===== src/rtl/resdmac_pkg.sv =====
// Shared types and constants for the SCSI byte packer: FSM states, lane
// indices and the byte-pointer to partial-byte-enable table.
package resdmac_pkg;

  typedef enum logic [2:0] {
    ST_IDLE,
    ST_PACK,
    ST_PACK_OUT,
    ST_UNPACK_LD,
    ST_UNPACK,
    ST_FLUSH_WAIT
  } state_t;

  localparam logic [1:0] LANE_FIRST = 2'd0;
  localparam logic [1:0] LANE_LAST  = 2'd3;
  localparam logic [3:0] BE_FULL    = 4'b1111;

  // Lanes 0..bo-1 are valid; bo==0 means a complete word.
  function automatic logic [3:0] partial_be(input logic [1:0] bo, input bit msb_first);
    logic [3:0] be;
    case (bo)
      2'd0:    be = 4'b1111;
      2'd1:    be = 4'b1000;
      2'd2:    be = 4'b1100;
      default: be = 4'b1110;
    endcase
    return msb_first ? be : {be[0], be[1], be[2], be[3]};
  endfunction

  function automatic logic [31:0] be_mask(input logic [3:0] be);
    return {{8{be[3]}}, {8{be[2]}}, {8{be[1]}}, {8{be[0]}}};
  endfunction

endpackage


===== src/rtl/scsi_byte_packer_lane_sel.sv =====
// Lane steering for the byte packer: maps a logical lane (0 = first byte) to
// a physical byte position of the 32-bit word, for writes and for reads.
module pack_lane_sel
  import resdmac_pkg::*;
#(
  parameter bit MSB_FIRST = 1'b1
) (
  input  logic [1:0]  wr_lane,
  output logic [3:0]  wr_en,
  input  logic [1:0]  rd_lane,
  input  logic [31:0] rd_word,
  output logic [7:0]  rd_byte
);

  logic [1:0] wr_pos;
  logic [1:0] rd_pos;

  // Physical position 0 is DATA[7:0]; 68k order puts lane 0 at DATA[31:24].
  assign wr_pos = MSB_FIRST ? (LANE_LAST - wr_lane) : wr_lane;
  assign rd_pos = MSB_FIRST ? (LANE_LAST - rd_lane) : rd_lane;

  // NOTE: every always_comb output gets a default first so no latch is inferred.
  always_comb begin
    wr_en         = '0;
    wr_en[wr_pos] = 1'b1;
  end

  assign rd_byte = rd_word[{rd_pos, 3'b000} +: 8];

endmodule


===== src/rtl/scsi_byte_packer.sv =====
// Byte <-> longword packer between the WD33C93A 8-bit port and the DMA FIFO.
// Optional SCSI_PACK_BYTECNT_EN adds a saturating BYTE_CNT output.
module scsi_byte_packer
  import resdmac_pkg::*;
#(
  parameter bit MSB_FIRST  = 1'b1,
  parameter bit FLUSH_ZERO = 1'b1
) (
  input  logic        CLK,
  input  logic        RST,
  input  logic        ENA,
  input  logic        DMADIR,
  input  logic        FLUSH,
  output logic        FLUSH_DONE,
  input  logic [7:0]  B_IN,
  input  logic        B_IN_VLD,
  output logic        B_IN_RDY,
  output logic [7:0]  B_OUT,
  output logic        B_OUT_VLD,
  input  logic        B_OUT_RDY,
  input  logic [31:0] LW_IN,
  input  logic        LW_IN_VLD,
  output logic        LW_IN_RDY,
  output logic [31:0] LW_OUT,
  output logic [3:0]  LW_OUT_BE,
  output logic        LW_OUT_VLD,
  input  logic        LW_OUT_RDY,
  output logic [1:0]  BO,
  output logic        BOEQ0,
  output logic        BOEQ3,
`ifdef SCSI_PACK_BYTECNT_EN
  output logic [23:0] BYTE_CNT,
`endif
  output logic        BUSY
);

  state_t      state_q, state_d;
  logic [1:0]  bo_d;
  logic [31:0] hold_q, hold_d, hold_wr;
  logic        flush_pend_q, flush_pend_d;
  logic        done_d;
  logic [3:0]  out_be_d;
  logic [31:0] lw_out_d;
  logic [3:0]  wr_en;
  logic [7:0]  rd_byte;

  logic b_xfer, bo_xfer, lw_in_xfer, lw_out_xfer;
  assign b_xfer      = B_IN_VLD & B_IN_RDY;
  assign bo_xfer     = B_OUT_VLD & B_OUT_RDY;
  assign lw_in_xfer  = LW_IN_VLD & LW_IN_RDY;
  assign lw_out_xfer = LW_OUT_VLD & LW_OUT_RDY;

  pack_lane_sel #(.MSB_FIRST(MSB_FIRST)) u_lane_sel (
    .wr_lane (BO),
    .wr_en   (wr_en),
    .rd_lane (bo_d),
    .rd_word (hold_d),
    .rd_byte (rd_byte)
  );

  always_comb begin
    hold_wr = hold_q;
    for (int i = 0; i < 4; i++)
      if (wr_en[i]) hold_wr[8*i +: 8] = B_IN;
  end

  // Next state plus byte pointer / hold register / pending-flush bookkeeping.
  always_comb begin
    state_d      = state_q;
    bo_d         = BO;
    hold_d       = hold_q;
    flush_pend_d = flush_pend_q;
    done_d       = 1'b0;
    out_be_d     = LW_OUT_BE;
    if (!ENA) begin
      state_d      = ST_IDLE;
      bo_d         = LANE_FIRST;
      hold_d       = '0;
      flush_pend_d = 1'b0;
      out_be_d     = '0;
    end else begin
      case (state_q)
        ST_IDLE: begin
          state_d = DMADIR ? ST_PACK : ST_UNPACK_LD;
          bo_d    = LANE_FIRST;
        end
        ST_PACK: begin
          if (b_xfer) begin
            hold_d = hold_wr;
            bo_d   = BO + 2'd1;
          end
          if (b_xfer && BOEQ3) begin
            state_d      = ST_PACK_OUT;
            out_be_d     = BE_FULL;
            flush_pend_d = FLUSH;
          end else if (FLUSH) begin
            // The byte of this cycle (if any) is already in bo_d.
            if (bo_d == LANE_FIRST) begin
              done_d = 1'b1;
            end else begin
              state_d      = ST_PACK_OUT;
              out_be_d     = partial_be(bo_d, MSB_FIRST);
              flush_pend_d = 1'b1;
            end
          end
        end
        ST_PACK_OUT: begin
          if (lw_out_xfer) begin
            state_d      = (flush_pend_q || FLUSH) ? ST_FLUSH_WAIT : ST_PACK;
            bo_d         = LANE_FIRST;
            flush_pend_d = 1'b0;
            out_be_d     = '0;
          end else if (FLUSH) begin
            flush_pend_d = 1'b1;
          end
        end
        ST_FLUSH_WAIT: begin
          state_d = ST_PACK;
          done_d  = 1'b1;
        end
        ST_UNPACK_LD: begin
          if (lw_in_xfer) begin
            state_d = ST_UNPACK;
            hold_d  = LW_IN;
            bo_d    = LANE_FIRST;
          end else if (FLUSH) begin
            done_d = 1'b1;
          end
        end
        ST_UNPACK: begin
          if (bo_xfer) begin
            bo_d = BO + 2'd1;
            if (BOEQ3) state_d = ST_UNPACK_LD;
          end
          if (FLUSH) begin
            state_d = ST_UNPACK_LD;
            bo_d    = LANE_FIRST;
            done_d  = 1'b1;
          end
        end
        default: state_d = ST_IDLE;
      endcase
    end
  end

  // Output values for the next cycle, all derived from the next state.
  logic b_in_rdy_d, b_out_vld_d, lw_in_rdy_d, lw_out_vld_d, busy_d;
  always_comb begin
    b_in_rdy_d   = (state_d == ST_PACK);
    b_out_vld_d  = (state_d == ST_UNPACK);
    lw_in_rdy_d  = (state_d == ST_UNPACK_LD);
    lw_out_vld_d = (state_d == ST_PACK_OUT);
    busy_d       = (state_d != ST_IDLE);
    lw_out_d     = LW_OUT;
    if (!ENA)
      lw_out_d = '0;
    else if (state_d == ST_PACK_OUT && state_q != ST_PACK_OUT)
      lw_out_d = FLUSH_ZERO ? (hold_d & be_mask(out_be_d)) : hold_d;
  end

  // NOTE: sequential state uses non-blocking assignments only, so every
  // register samples the pre-edge values regardless of statement order.
  always_ff @(posedge CLK or posedge RST) begin
    if (RST) begin
      state_q      <= ST_IDLE;
      BO           <= LANE_FIRST;
      BOEQ0        <= 1'b1;
      BOEQ3        <= 1'b0;
      hold_q       <= '0;
      flush_pend_q <= 1'b0;
      FLUSH_DONE   <= 1'b0;
      B_IN_RDY     <= 1'b0;
      B_OUT        <= '0;
      B_OUT_VLD    <= 1'b0;
      LW_IN_RDY    <= 1'b0;
      LW_OUT       <= '0;
      LW_OUT_BE    <= '0;
      LW_OUT_VLD   <= 1'b0;
      BUSY         <= 1'b0;
    end else begin
      state_q      <= state_d;
      BO           <= bo_d;
      BOEQ0        <= (bo_d == LANE_FIRST);
      BOEQ3        <= (bo_d == LANE_LAST);
      hold_q       <= hold_d;
      flush_pend_q <= flush_pend_d;
      FLUSH_DONE   <= done_d;
      B_IN_RDY     <= b_in_rdy_d;
      B_OUT        <= rd_byte;
      B_OUT_VLD    <= b_out_vld_d;
      LW_IN_RDY    <= lw_in_rdy_d;
      LW_OUT       <= lw_out_d;
      LW_OUT_BE    <= out_be_d;
      LW_OUT_VLD   <= lw_out_vld_d;
      BUSY         <= busy_d;
    end
  end

`ifdef SCSI_PACK_BYTECNT_EN
  always_ff @(posedge CLK or posedge RST) begin
    if (RST)
      BYTE_CNT <= '0;
    else if (state_q == ST_IDLE && state_d != ST_IDLE)
      BYTE_CNT <= '0;
    else if ((b_xfer || bo_xfer) && BYTE_CNT != 24'hFFFFFF)
      BYTE_CNT <= BYTE_CNT + 24'd1;
  end
`endif

endmodule


===== config.mk =====
export PLATFORM = asap7
export DESIGN_NAME = scsi_byte_packer
export DESIGN_NICKNAME = d
export VERILOG_FILES = /design/src/rtl/resdmac_pkg.sv /design/src/rtl/scsi_byte_packer_lane_sel.sv /design/src/rtl/scsi_byte_packer.sv
export SDC_FILE = /design/constraint.sdc
export NUM_CORES = 1
export LEC_CHECK = 0
export BUFFER_PORTS_ARGS = -buffer_cell BUFx2_ASAP7_75t_R
export CAP_MARGIN = 0
export CORE_ASPECT_RATIO = 1.2
export CORE_MARGIN = 2
export CORE_UTILIZATION = 53
export CORNER = BC
export CTS_BUF_LIST = BUFx2_ASAP7_75t_R BUFx4_ASAP7_75t_R BUFx8_ASAP7_75t_R
export DETAILED_ROUTE_END_ITERATION = 10
export GPL_ROUTABILITY_DRIVEN = 0
export GPL_TIMING_DRIVEN = 1
export MAX_ROUTING_LAYER = M5
export PLACE_DENSITY_LB_ADDON = 0.1
export SLEW_MARGIN = 5
export SYNTH_ARGS = -nofsm -noshare
export SYNTH_HDL_FRONTEND = slang
export SYNTH_HIERARCHICAL = 1
export SYNTH_MINIMUM_KEEP_SIZE = 0
export SYNTH_SLANG_ARGS = --single-unit

===== constraint.sdc =====
# times in ps, capacitances in fF
create_clock -name CLK -period 285 [get_ports CLK]
set_input_delay 57 -clock CLK [delete_from_list [all_inputs] [get_ports CLK]]
set_output_delay 57 -clock CLK [all_outputs]
set_load 1 [all_outputs]

===== asap7_excerpts/config.mk =====
# Some lines of asap7/config.mk
# A value set with ?= is a default, which the design's own settings replace.
export DONT_USE_CELLS          = *x1p*_ASAP7* *xp*_ASAP7*
export DONT_USE_CELLS          += SDF* ICG*
export MIN_ROUTING_LAYER       ?= M2
export MIN_CLK_ROUTING_LAYER   ?= M4
export MAX_ROUTING_LAYER       ?= M7

===== asap7_excerpts/tech.lef =====
# Some lines of asap7/lef/asap7_tech_1x_201209.lef
LAYER M1
  TYPE ROUTING ;
  DIRECTION VERTICAL ;
  PITCH 0.036 ;
  WIDTH 0.018 ;
END M1
LAYER M2
  TYPE ROUTING ;
  DIRECTION HORIZONTAL ;
  WIDTH 0.018 ;
  PITCH 0.045 0.036 ;
END M2
LAYER M3
  TYPE ROUTING ;
  DIRECTION VERTICAL ;
  PITCH 0.036 ;
  WIDTH 0.018 ;
END M3
LAYER M4
  TYPE ROUTING ;
  DIRECTION HORIZONTAL ;
  PITCH 0.048 ;
  WIDTH 0.024 ;
END M4
LAYER M5
  TYPE ROUTING ;
  DIRECTION VERTICAL ;
  PITCH 0.048 ;
  WIDTH 0.024 ;
END M5
LAYER M6
  TYPE ROUTING ;
  DIRECTION HORIZONTAL ;
  PITCH 0.064 ;
  WIDTH 0.032 ;
END M6
LAYER M7
  TYPE ROUTING ;
  DIRECTION VERTICAL ;
  PITCH 0.064 ;
  WIDTH 0.032 ;
  TYPE ROUTING ;
  DIRECTION VERTICAL ;
END M7
# Some lines of asap7/lef/asap7sc7p5t_28_R_1x_220121a.lef
SITE asap7sc7p5t
  CLASS CORE ;
  SIZE 0.054 BY 0.270 ;
END asap7sc7p5t

===== asap7_excerpts/setRC.tcl =====
# Some lines of asap7/setRC.tcl
# Resistance in kohm and capacitance in fF, per um of wire. Final timing uses extracted values instead.
set_layer_rc -layer M2 -resistance 4.62311E-02 -capacitance 1.84542E-01
set_layer_rc -layer M3 -resistance 3.63251E-02 -capacitance 1.53955E-01
set_layer_rc -layer M4 -resistance 2.03083E-02 -capacitance 1.89434E-01
set_layer_rc -layer M5 -resistance 1.93005E-02 -capacitance 1.71593E-01
set_layer_rc -layer M6 -resistance 1.18619E-02 -capacitance 1.76146E-01
set_layer_rc -layer M7 -resistance 1.25311E-02 -capacitance 1.47030E-01
set_wire_rc -signal -resistance 3.23151E-02 -capacitance 1.73323E-01
set_wire_rc -clock -resistance 5.13971E-02 -capacitance 1.44549E-01

===== asap7_excerpts/cells.lib =====
/* Parts of the Liberty data used for synthesis and timing (excerpt, values as in the source).
   Cells: for some kinds of gate, the type with the most total area after synthesis. It also covers
   part of the worst setup path after synthesis. Some of that path's arcs have their delay table,
   with only the index points near the path's slews and loads. Of an arc's conditions, only those
   that set its delay on the path are kept. Units and nominal conditions, the same in each file, are
   given once. Everything else is left out. */
/* asap7/lib/NLDM/asap7sc7p5t_AO_RVT_FF_nldm_211120.lib.gz */
library (asap7sc7p5t_AO_RVT_FF_nldm_211120) {
  delay_model : table_lookup;
  capacitive_load_unit (1,ff);
  leakage_power_unit : "1pW";
  time_unit : "1ps";
  voltage_unit : "1V";
  nom_temperature : 0;
  nom_voltage : 0.77;
  operating_conditions (PVT_0P77V_0C) {
    process : 1;
    temperature : 0;
    voltage : 0.77;
  }
  cell (AO32x1_ASAP7_75t_R) {
    area : 0.11664;
    leakage_power () {
      value : 81.0493;
    }
    pin (Y) {
      direction : output;
      function : "(A1 * A2 * A3) + (B1 * B2)";
    }
    pin (A1) {
      direction : input;
      capacitance : 0.555933;
    }
    pin (A2) {
      direction : input;
      capacitance : 0.469737;
    }
    pin (A3) {
      direction : input;
      capacitance : 0.517448;
    }
    pin (B1) {
      direction : input;
      capacitance : 0.485909;
    }
    pin (B2) {
      direction : input;
      capacitance : 0.443089;
    }
  }
}
/* asap7/lib/NLDM/asap7sc7p5t_INVBUF_RVT_FF_nldm_220122.lib.gz */
library (asap7sc7p5t_INVBUF_RVT_FF_nldm_211120) {
  lu_table_template (delay_template_7x7_x1) {
    variable_1 : input_net_transition;
    variable_2 : total_output_net_capacitance;
  }
  cell (BUFx6f_ASAP7_75t_R) {
    area : 0.1458;
    pin (Y) {
      direction : output;
      function : "A";
      timing () {
        related_pin : "A";
        timing_sense : positive_unate;
        timing_type : combinational;
        cell_fall (delay_template_7x7_x1) {
          index_1 ("20, 40, 80");
          index_2 ("5.76, 11.52");
          values ( \
            "18.0847, 20.795", \
            "22.59, 25.426", \
            "28.9333, 31.9833" \
          );
        }
      }
    }
    pin (A) {
      direction : input;
      capacitance : 1.33316;
    }
  }
  cell (INVx1_ASAP7_75t_R) {
    area : 0.04374;
    leakage_power () {
      value : 32.6162;
    }
    pin (Y) {
      direction : output;
      function : "!A";
      timing () {
        related_pin : "A";
        timing_sense : negative_unate;
        timing_type : combinational;
        cell_fall (delay_template_7x7_x1) {
          index_1 ("40, 80");
          index_2 ("1.44, 2.88, 5.76, 11.52");
          values ( \
            "13.0167, 18.6943, 27.2499, 40.9069", \
            "16.525, 24.021, 35.6269, 53.035" \
          );
        }
      }
    }
    pin (A) {
      direction : input;
      capacitance : 0.683716;
    }
  }
}
/* asap7/lib/NLDM/asap7sc7p5t_OA_RVT_FF_nldm_211120.lib.gz */
library (asap7sc7p5t_OA_RVT_FF_nldm_211120) {
  lu_table_template (delay_template_7x7_x1) {
    variable_1 : input_net_transition;
    variable_2 : total_output_net_capacitance;
  }
  cell (OA211x2_ASAP7_75t_R) {
    area : 0.11664;
    leakage_power () {
      value : 109.87;
    }
    pin (Y) {
      direction : output;
      function : "(A1 * B * C) + (A2 * B * C)";
    }
    pin (A1) {
      direction : input;
      capacitance : 0.541166;
    }
    pin (A2) {
      direction : input;
      capacitance : 0.570419;
    }
    pin (B) {
      direction : input;
      capacitance : 0.437017;
    }
    pin (C) {
      direction : input;
      capacitance : 0.447261;
    }
  }
  cell (OA222x2_ASAP7_75t_R) {
    area : 0.17496;
    pin (Y) {
      direction : output;
      function : "(A1 * B1 * C1) + (A1 * B1 * C2) + (A1 * B2 * C1) + (A1 * B2 * C2) + (A2 * B1 * C1) + (A2 * B1 * C2) + (A2 * B2 * C1) + (A2 * B2 * C2)";
      timing () {
        related_pin : "B2";
        timing_sense : positive_unate;
        timing_type : combinational;
        when : "(A1 * A2 * !B1 * !C1 * C2)";
        cell_fall (delay_template_7x7_x1) {
          index_1 ("10, 20");
          index_2 ("1.44, 2.88");
          values ( \
            "22.6282, 25.4048", \
            "24.9872, 27.7645" \
          );
        }
      }
    }
    pin (A1) {
      direction : input;
      capacitance : 0.652848;
    }
    pin (A2) {
      direction : input;
      capacitance : 0.609361;
    }
    pin (B1) {
      direction : input;
      capacitance : 0.608128;
    }
    pin (B2) {
      direction : input;
      capacitance : 0.56258;
    }
    pin (C1) {
      direction : input;
      capacitance : 0.611638;
    }
    pin (C2) {
      direction : input;
      capacitance : 0.578249;
    }
  }
}
/* asap7/lib/NLDM/asap7sc7p5t_SIMPLE_RVT_FF_nldm_211120.lib.gz */
library (asap7sc7p5t_SIMPLE_RVT_FF_nldm_250407) {
  lu_table_template (delay_template_7x7) {
    variable_1 : input_net_transition;
    variable_2 : total_output_net_capacitance;
  }
  cell (AND2x2_ASAP7_75t_R) {
    area : 0.08748;
    cell_leakage_power : 91.3895;
    leakage_power () {
      value : 91.3895;
    }
    pin (Y) {
      direction : output;
      function : "(A * B)";
    }
    pin (A) {
      direction : input;
      capacitance : 0.565527;
    }
    pin (B) {
      direction : input;
      capacitance : 0.577011;
    }
  }
  cell (NAND2x1_ASAP7_75t_R) {
    area : 0.08748;
    pin (Y) {
      direction : output;
      function : "(!A) + (!B)";
      timing () {
        related_pin : "B";
        timing_sense : negative_unate;
        timing_type : combinational;
        cell_rise (delay_template_7x7) {
          index_1 ("10, 20");
          index_2 ("5.76, 11.52");
          values ( \
            "21.6295, 36.8554", \
            "25.0184, 40.2995" \
          );
        }
      }
    }
    pin (A) {
      direction : input;
      capacitance : 1.07898;
    }
    pin (B) {
      direction : input;
      capacitance : 1.08055;
    }
  }
  cell (OR3x1_ASAP7_75t_R) {
    area : 0.08748;
    pin (Y) {
      direction : output;
      function : "(A) + (B) + (C)";
      timing () {
        related_pin : "C";
        timing_sense : positive_unate;
        timing_type : combinational;
        cell_fall (delay_template_7x7) {
          index_1 ("5, 10, 20");
          index_2 ("2.88, 5.76");
          values ( \
            "26.5745, 33.9556", \
            "27.4568, 34.8433", \
            "29.1497, 36.5426" \
          );
        }
      }
    }
    pin (A) {
      direction : input;
      capacitance : 0.653695;
    }
    pin (B) {
      direction : input;
      capacitance : 0.613187;
    }
    pin (C) {
      direction : input;
      capacitance : 0.646268;
    }
  }
}
/* asap7/lib/NLDM/asap7sc7p5t_SEQ_RVT_FF_nldm_220123.lib */
library (asap7sc7p5t_SEQ_RVT_FF_nldm_220123) {
  cell (DFFASRHQNx1_ASAP7_75t_R) {
    area : 0.37908;
    leakage_power () {
      value : 190.671;
    }
    pin (QN) {
      direction : output;
      function : "IQN";
    }
    pin (CLK) {
      direction : input;
      capacitance : 0.503152;
    }
    pin (D) {
      direction : input;
      capacitance : 0.623429;
    }
    pin (RESETN) {
      direction : input;
      capacitance : 0.802909;
    }
    pin (SETN) {
      direction : input;
      capacitance : 1.16446;
    }
    ff (IQN,IQNN) {
      clear : "!SETN";
      clocked_on : "CLK";
      next_state : "!D";
      preset : "!RESETN";
    }
  }
}

# --- Use of the excerpt's cells after synthesis ---
synth_cell_usage:
  columns: ["cell_type", "count", "area_um2"]
  rows:
  - ["DFFASRHQNx1", 90, 34.117]
  - ["INVx1", 101, 4.418]
  - ["AND2x2", 50, 4.374]
  - ["AO32x1", 34, 3.966]
  - ["OA211x2", 21, 2.449]
  - ["NAND2x1", 23, 2.012]
  - ["OR3x1", 9, 0.787]
  - ["BUFx6f", 5, 0.729]
  - ["OA222x2", 1, 0.175]
  - ["types not in the excerpt (27)", 189, 19.377]
  - ["total", 523, 72.404]

# --- Slew, load and delay along the worst setup path after synthesis ---
# Ideal clock, no wire load.
synth_path_start:
  kind: "register -> register"
  launch_clock_arrival_ps: 0.0
synth_arcs:
  columns: ["cell_type", "arc", "edges", "in_slew_ps", "fanout", "output_load_fF", "arc_delay_ps"]
  rows:
  - ["DFFASRHQNx1", "CLK->QN", "rise->fall", 0.0, 4, 5.32, 53.4]
  - ["BUFx6f", "A->Y", "fall->fall", 38.4, 10, 7.31, 23.0]
  - ["OR3x1", "C->Y", "fall->fall", 10.7, 3, 2.95, 27.8]
  - ["OA222x2", "B2->Y", "fall->fall", 19.3, 2, 1.86, 25.6]
  - ["AO221x1", "A1->Y", "fall->fall", 11.0, 2, 2.46, 27.1]
  - ["NAND2x1", "B->Y", "fall->rise", 17.6, 11, 6.01, 24.9]
  - ["INVx1", "A->Y", "rise->fall", 40.8, 8, 3.51, 20.7]
  - ["OA211x2", "C->Y", "fall->fall", 26.0, 1, 2.11, 35.4]
  - ["NOR2x2", "A->Y", "fall->rise", 13.0, 1, 0.62, 7.3]
synth_capture:
  arrival_time_ps: 245.2
  t_required_ps: 270.2
  slack_ps: 25.0

==> results.json <==
{
  "path_buf_inv": 2,
  "rows": 46,
  "grt_overflow": 0,
  "synthesis.instances": 523,
  "holdCritPathClass": "input port to async pin",
  "synthAdderAreaFrac": 0,
  "diodes": 0,
  "die_w_um": 14.7,
  "clockPowerShare": 0.321,
  "maxCapViolCount": 0,
  "finClkSkew_ps": 3.63,
  "setup_slack_ps": 12.1,
  "max_clock_freq_mhz": 3660,
  "grt_max_degree": 38,
  "worst_ir_drop_vdd_mv": 4.48,
  "synthSimpleGateAreaFrac": 0.202,
  "pwr-share-seq": 0.366,
  "crit_chain": "INVx1, INVx1, AND2x2, AND3x1, OA211x2, NOR2x1, AO221x1, AND2x2, NAND2x1, OA211x2, NOR2x2",
  "dp_hpwl_mm": 1.45,
  "r2r.worst_path.cells": 11,
  "drt-pass1-iter-count": 6,
  "cts_tree": "done",
  "die_y_um": 16.8,
  "ioPinCount": 103,
  "dp_slack_ps": 18.5,
  "relSlewSlack": 0.637,
  "numCtsBuffers": 9,
  "outcome": "finished clean",
  "worstSetupPathType": "flop to flop",
  "cts.sinks": 90,
  "drc": 0,
  "placeableCoreArea_um2": 131,
  "final_common_cell": "BUFx2",
  "ant_nets": 0,
  "drt_wl_total_mm": 1.86,
  "synthesis.area_um2": 72.4,
  "worst_setup_path_end_kind": "flop",
  "critPathRequiredTime_ps": 320,
  "async_flop_share": 1.00,
  "swShare": 0.381,
  "cts_resized": 0,
  "clk_path_buf_depth": 2,
  "setup_viol": 0,
  "mostFrequentLayoutCells": "BUFx2 (104), INVx1 (100), DFFASRHQNx1 (90), TIEHIx1 (90), AND2x2 (50)",
  "cp_slowest_stage_delay_ps": 60,
  "fin_area_um2": 87.6,
  "ys_seq_elements": 90,
  "postCtsSetupRepairBufs": 0,
  "p_int_w": 0.000526,
  "path_max_fanout": 8,
  "synth_flop_cell": "DFFASRHQNx1",
  "finalHoldViolations": 0,
  "power_leakage_nw": 45.5,
  "grtUsageTotal": 0.116,
  "startpoint_type": "flop",
  "yosysSeqAreaShare": 0.471,
  "synth_comb_area_leader": "compound AO/OA/AOI/OAI gates",
  "port_buffers": 102,
  "grt_pass1_vias": 5186,
  "path_depth": 11,
  "fin_crit_sh": 0.957,
  "clk_latency_ps": 48,
  "dieArea_um2": 246,
  "yosysWarnings": 33,
  "fin_crit_ps": 273,
  "drive_gt1_frac": 0.349,
  "wl_per_cell_um": 2.28,
  "area_delta_synth_final_pct": 20.9,
  "ys_types": 36,
  "synthXorXnorAreaFrac": 0.00443,
  "vias": 5761,
  "rsz0062_at_grt": "no",
  "root_buffer": "BUFx4",
  "vias_per_cell": 7.06,
  "nNetsFinal": 769,
  "critPathArrivalTime_ps": 308,
  "switchingPower_w": 0.000324,
  "cts_max_level": 3,
  "clk_pin_slew_ps": 20,
  "syn_area_per_cell_um2": 0.138,
  "drt-initial-drc-count": 216,
  "max_slew.worst_pin.slew_ps": 116,
  "powerDensity_nw_per_um2": 9710,
  "synth_compound_area_frac": 0.225,
  "postLayoutCoreUtil": 0.666,
  "cts-hold-fix-buffers": 0,
  "path_delay_family": "compound AO/OA/AOI/OAI gates",
  "grt_pass1_wl_mm": 2.80,
  "place_area_um2": 86.0,
  "slew_viol_final": 0,
  "combPwrFrac": 0.313,
  "start_util": 0.551,
  "finalSetupTns_ps": 0,
  "slowest_stage": "DFFASRHQNx1"
}
cells in the mapped netlist, types with 4 or more instances:
cell type | n | share of area
AO32x1 | 34 | 0.055
OR3x1 | 9 | 0.011
NOR2x2 | 9 | 0.018
NOR2x1 | 26 | 0.031
NAND2x1 | 23 | 0.028
DFFASRHQNx1 | 90 | 0.47
OAI21x1 | 4 | 0.0064
AND3x1 | 20 | 0.024
BUFx2 | 12 | 0.012
AOI21x1 | 6 | 0.0097
AO21x1 | 41 | 0.050
AND2x2 | 50 | 0.060
AO221x1 | 19 | 0.038
OA211x2 | 21 | 0.034
OA21x2 | 17 | 0.024
BUFx6f | 5 | 0.010
INVx1 | 101 | 0.061
BUFx3 | 8 | 0.0097
INVx2 | 4 | 0.0032
layout make-up:
type	count	area (µm²)
clock buffer	13	1.41
tie	90	3.94
tap	92	2.68
clock inverter	2	0.146
fill	720	43.9
multi-input combinational	301	31.2
sequential	90	34.1
inverter	106	4.74
timing repair buffer	122	9.30
metrics by stage:
step / hold WS [ps] / power (W) / cells
6_report: 30.1 / 0.000850 / 816
5_1_grt: 30.8 / 0.000877 / 816
4_1_cts: 30.3 / 0.000850 / 816
3_5_place_dp: 47.8 / 0.000584 / 801
3_3_place_gp: 47.9 / 0.000583 / 801
2_1_floorplan: 48.8 / 0.000526 / 612
worst register-to-register path: stages (launching register included):
cell	delay [ps]
DFFASRHQNx1	60
INVx1	28
INVx1	14
AND2x2	19
AND3x1	12
OA211x2	35
NOR2x1	14
AO221x1	18
AND2x2	18
NAND2x1	6
OA211x2	29
NOR2x2	8
cell families after synthesis:
| kind of cell | count (synthesis) |
|---|---|
| AND/OR/NAND/NOR | 153 |
| AO/OA/AOI/OAI | 146 |
| buffers and inverters | 131 |
| flip-flops | 90 |
| XOR/XNOR | 2 |
| other | 1 |
path summary, 6_finish.rpt:
check,from,endpoint,slack [ps]
hold / removal,RST,B_OUT[1],30
min in group CLK,LW_IN[1],LW_OUT[1],38
hold reg to reg,LW_OUT[20],LW_OUT[20],48
setup reg to reg,BO[0],B_OUT[3],12
max in group asynchronous,RST,LW_OUT_BE[0],179
setup / recovery,BO[0],B_OUT[3],12
power groups by stage:
| stage | Combinational, W | Clock [W] | Sequential [W] |
|---|---|---|---|
| after floorplan | 0.000209 | 0 | 0.000318 |
| after global placement | 0.000263 | 0 | 0.000320 |
| after detailed placement | 0.000264 | 0 | 0.000320 |
| after CTS | 0.000264 | 0.000274 | 0.000312 |
| after global routing | 0.000276 | 0.000288 | 0.000312 |
| final | 0.000266 | 0.000273 | 0.000311 |
flip-flops by register name (all words and copies together), names as in the netlist, 2 cells and up:
register / cells
LW_OUT: 32
hold_q: 32
B_OUT: 8
LW_OUT_BE: 4
state_q: 3
BO: 2
layer usage:
metal	wire length, µm	track usage
M3	932	0.184
M2	616	0.192
M6	0	-
M7	0	-
M4	237	0.0308
M5	70	0.0260
(Power assumes the default switching activity.)
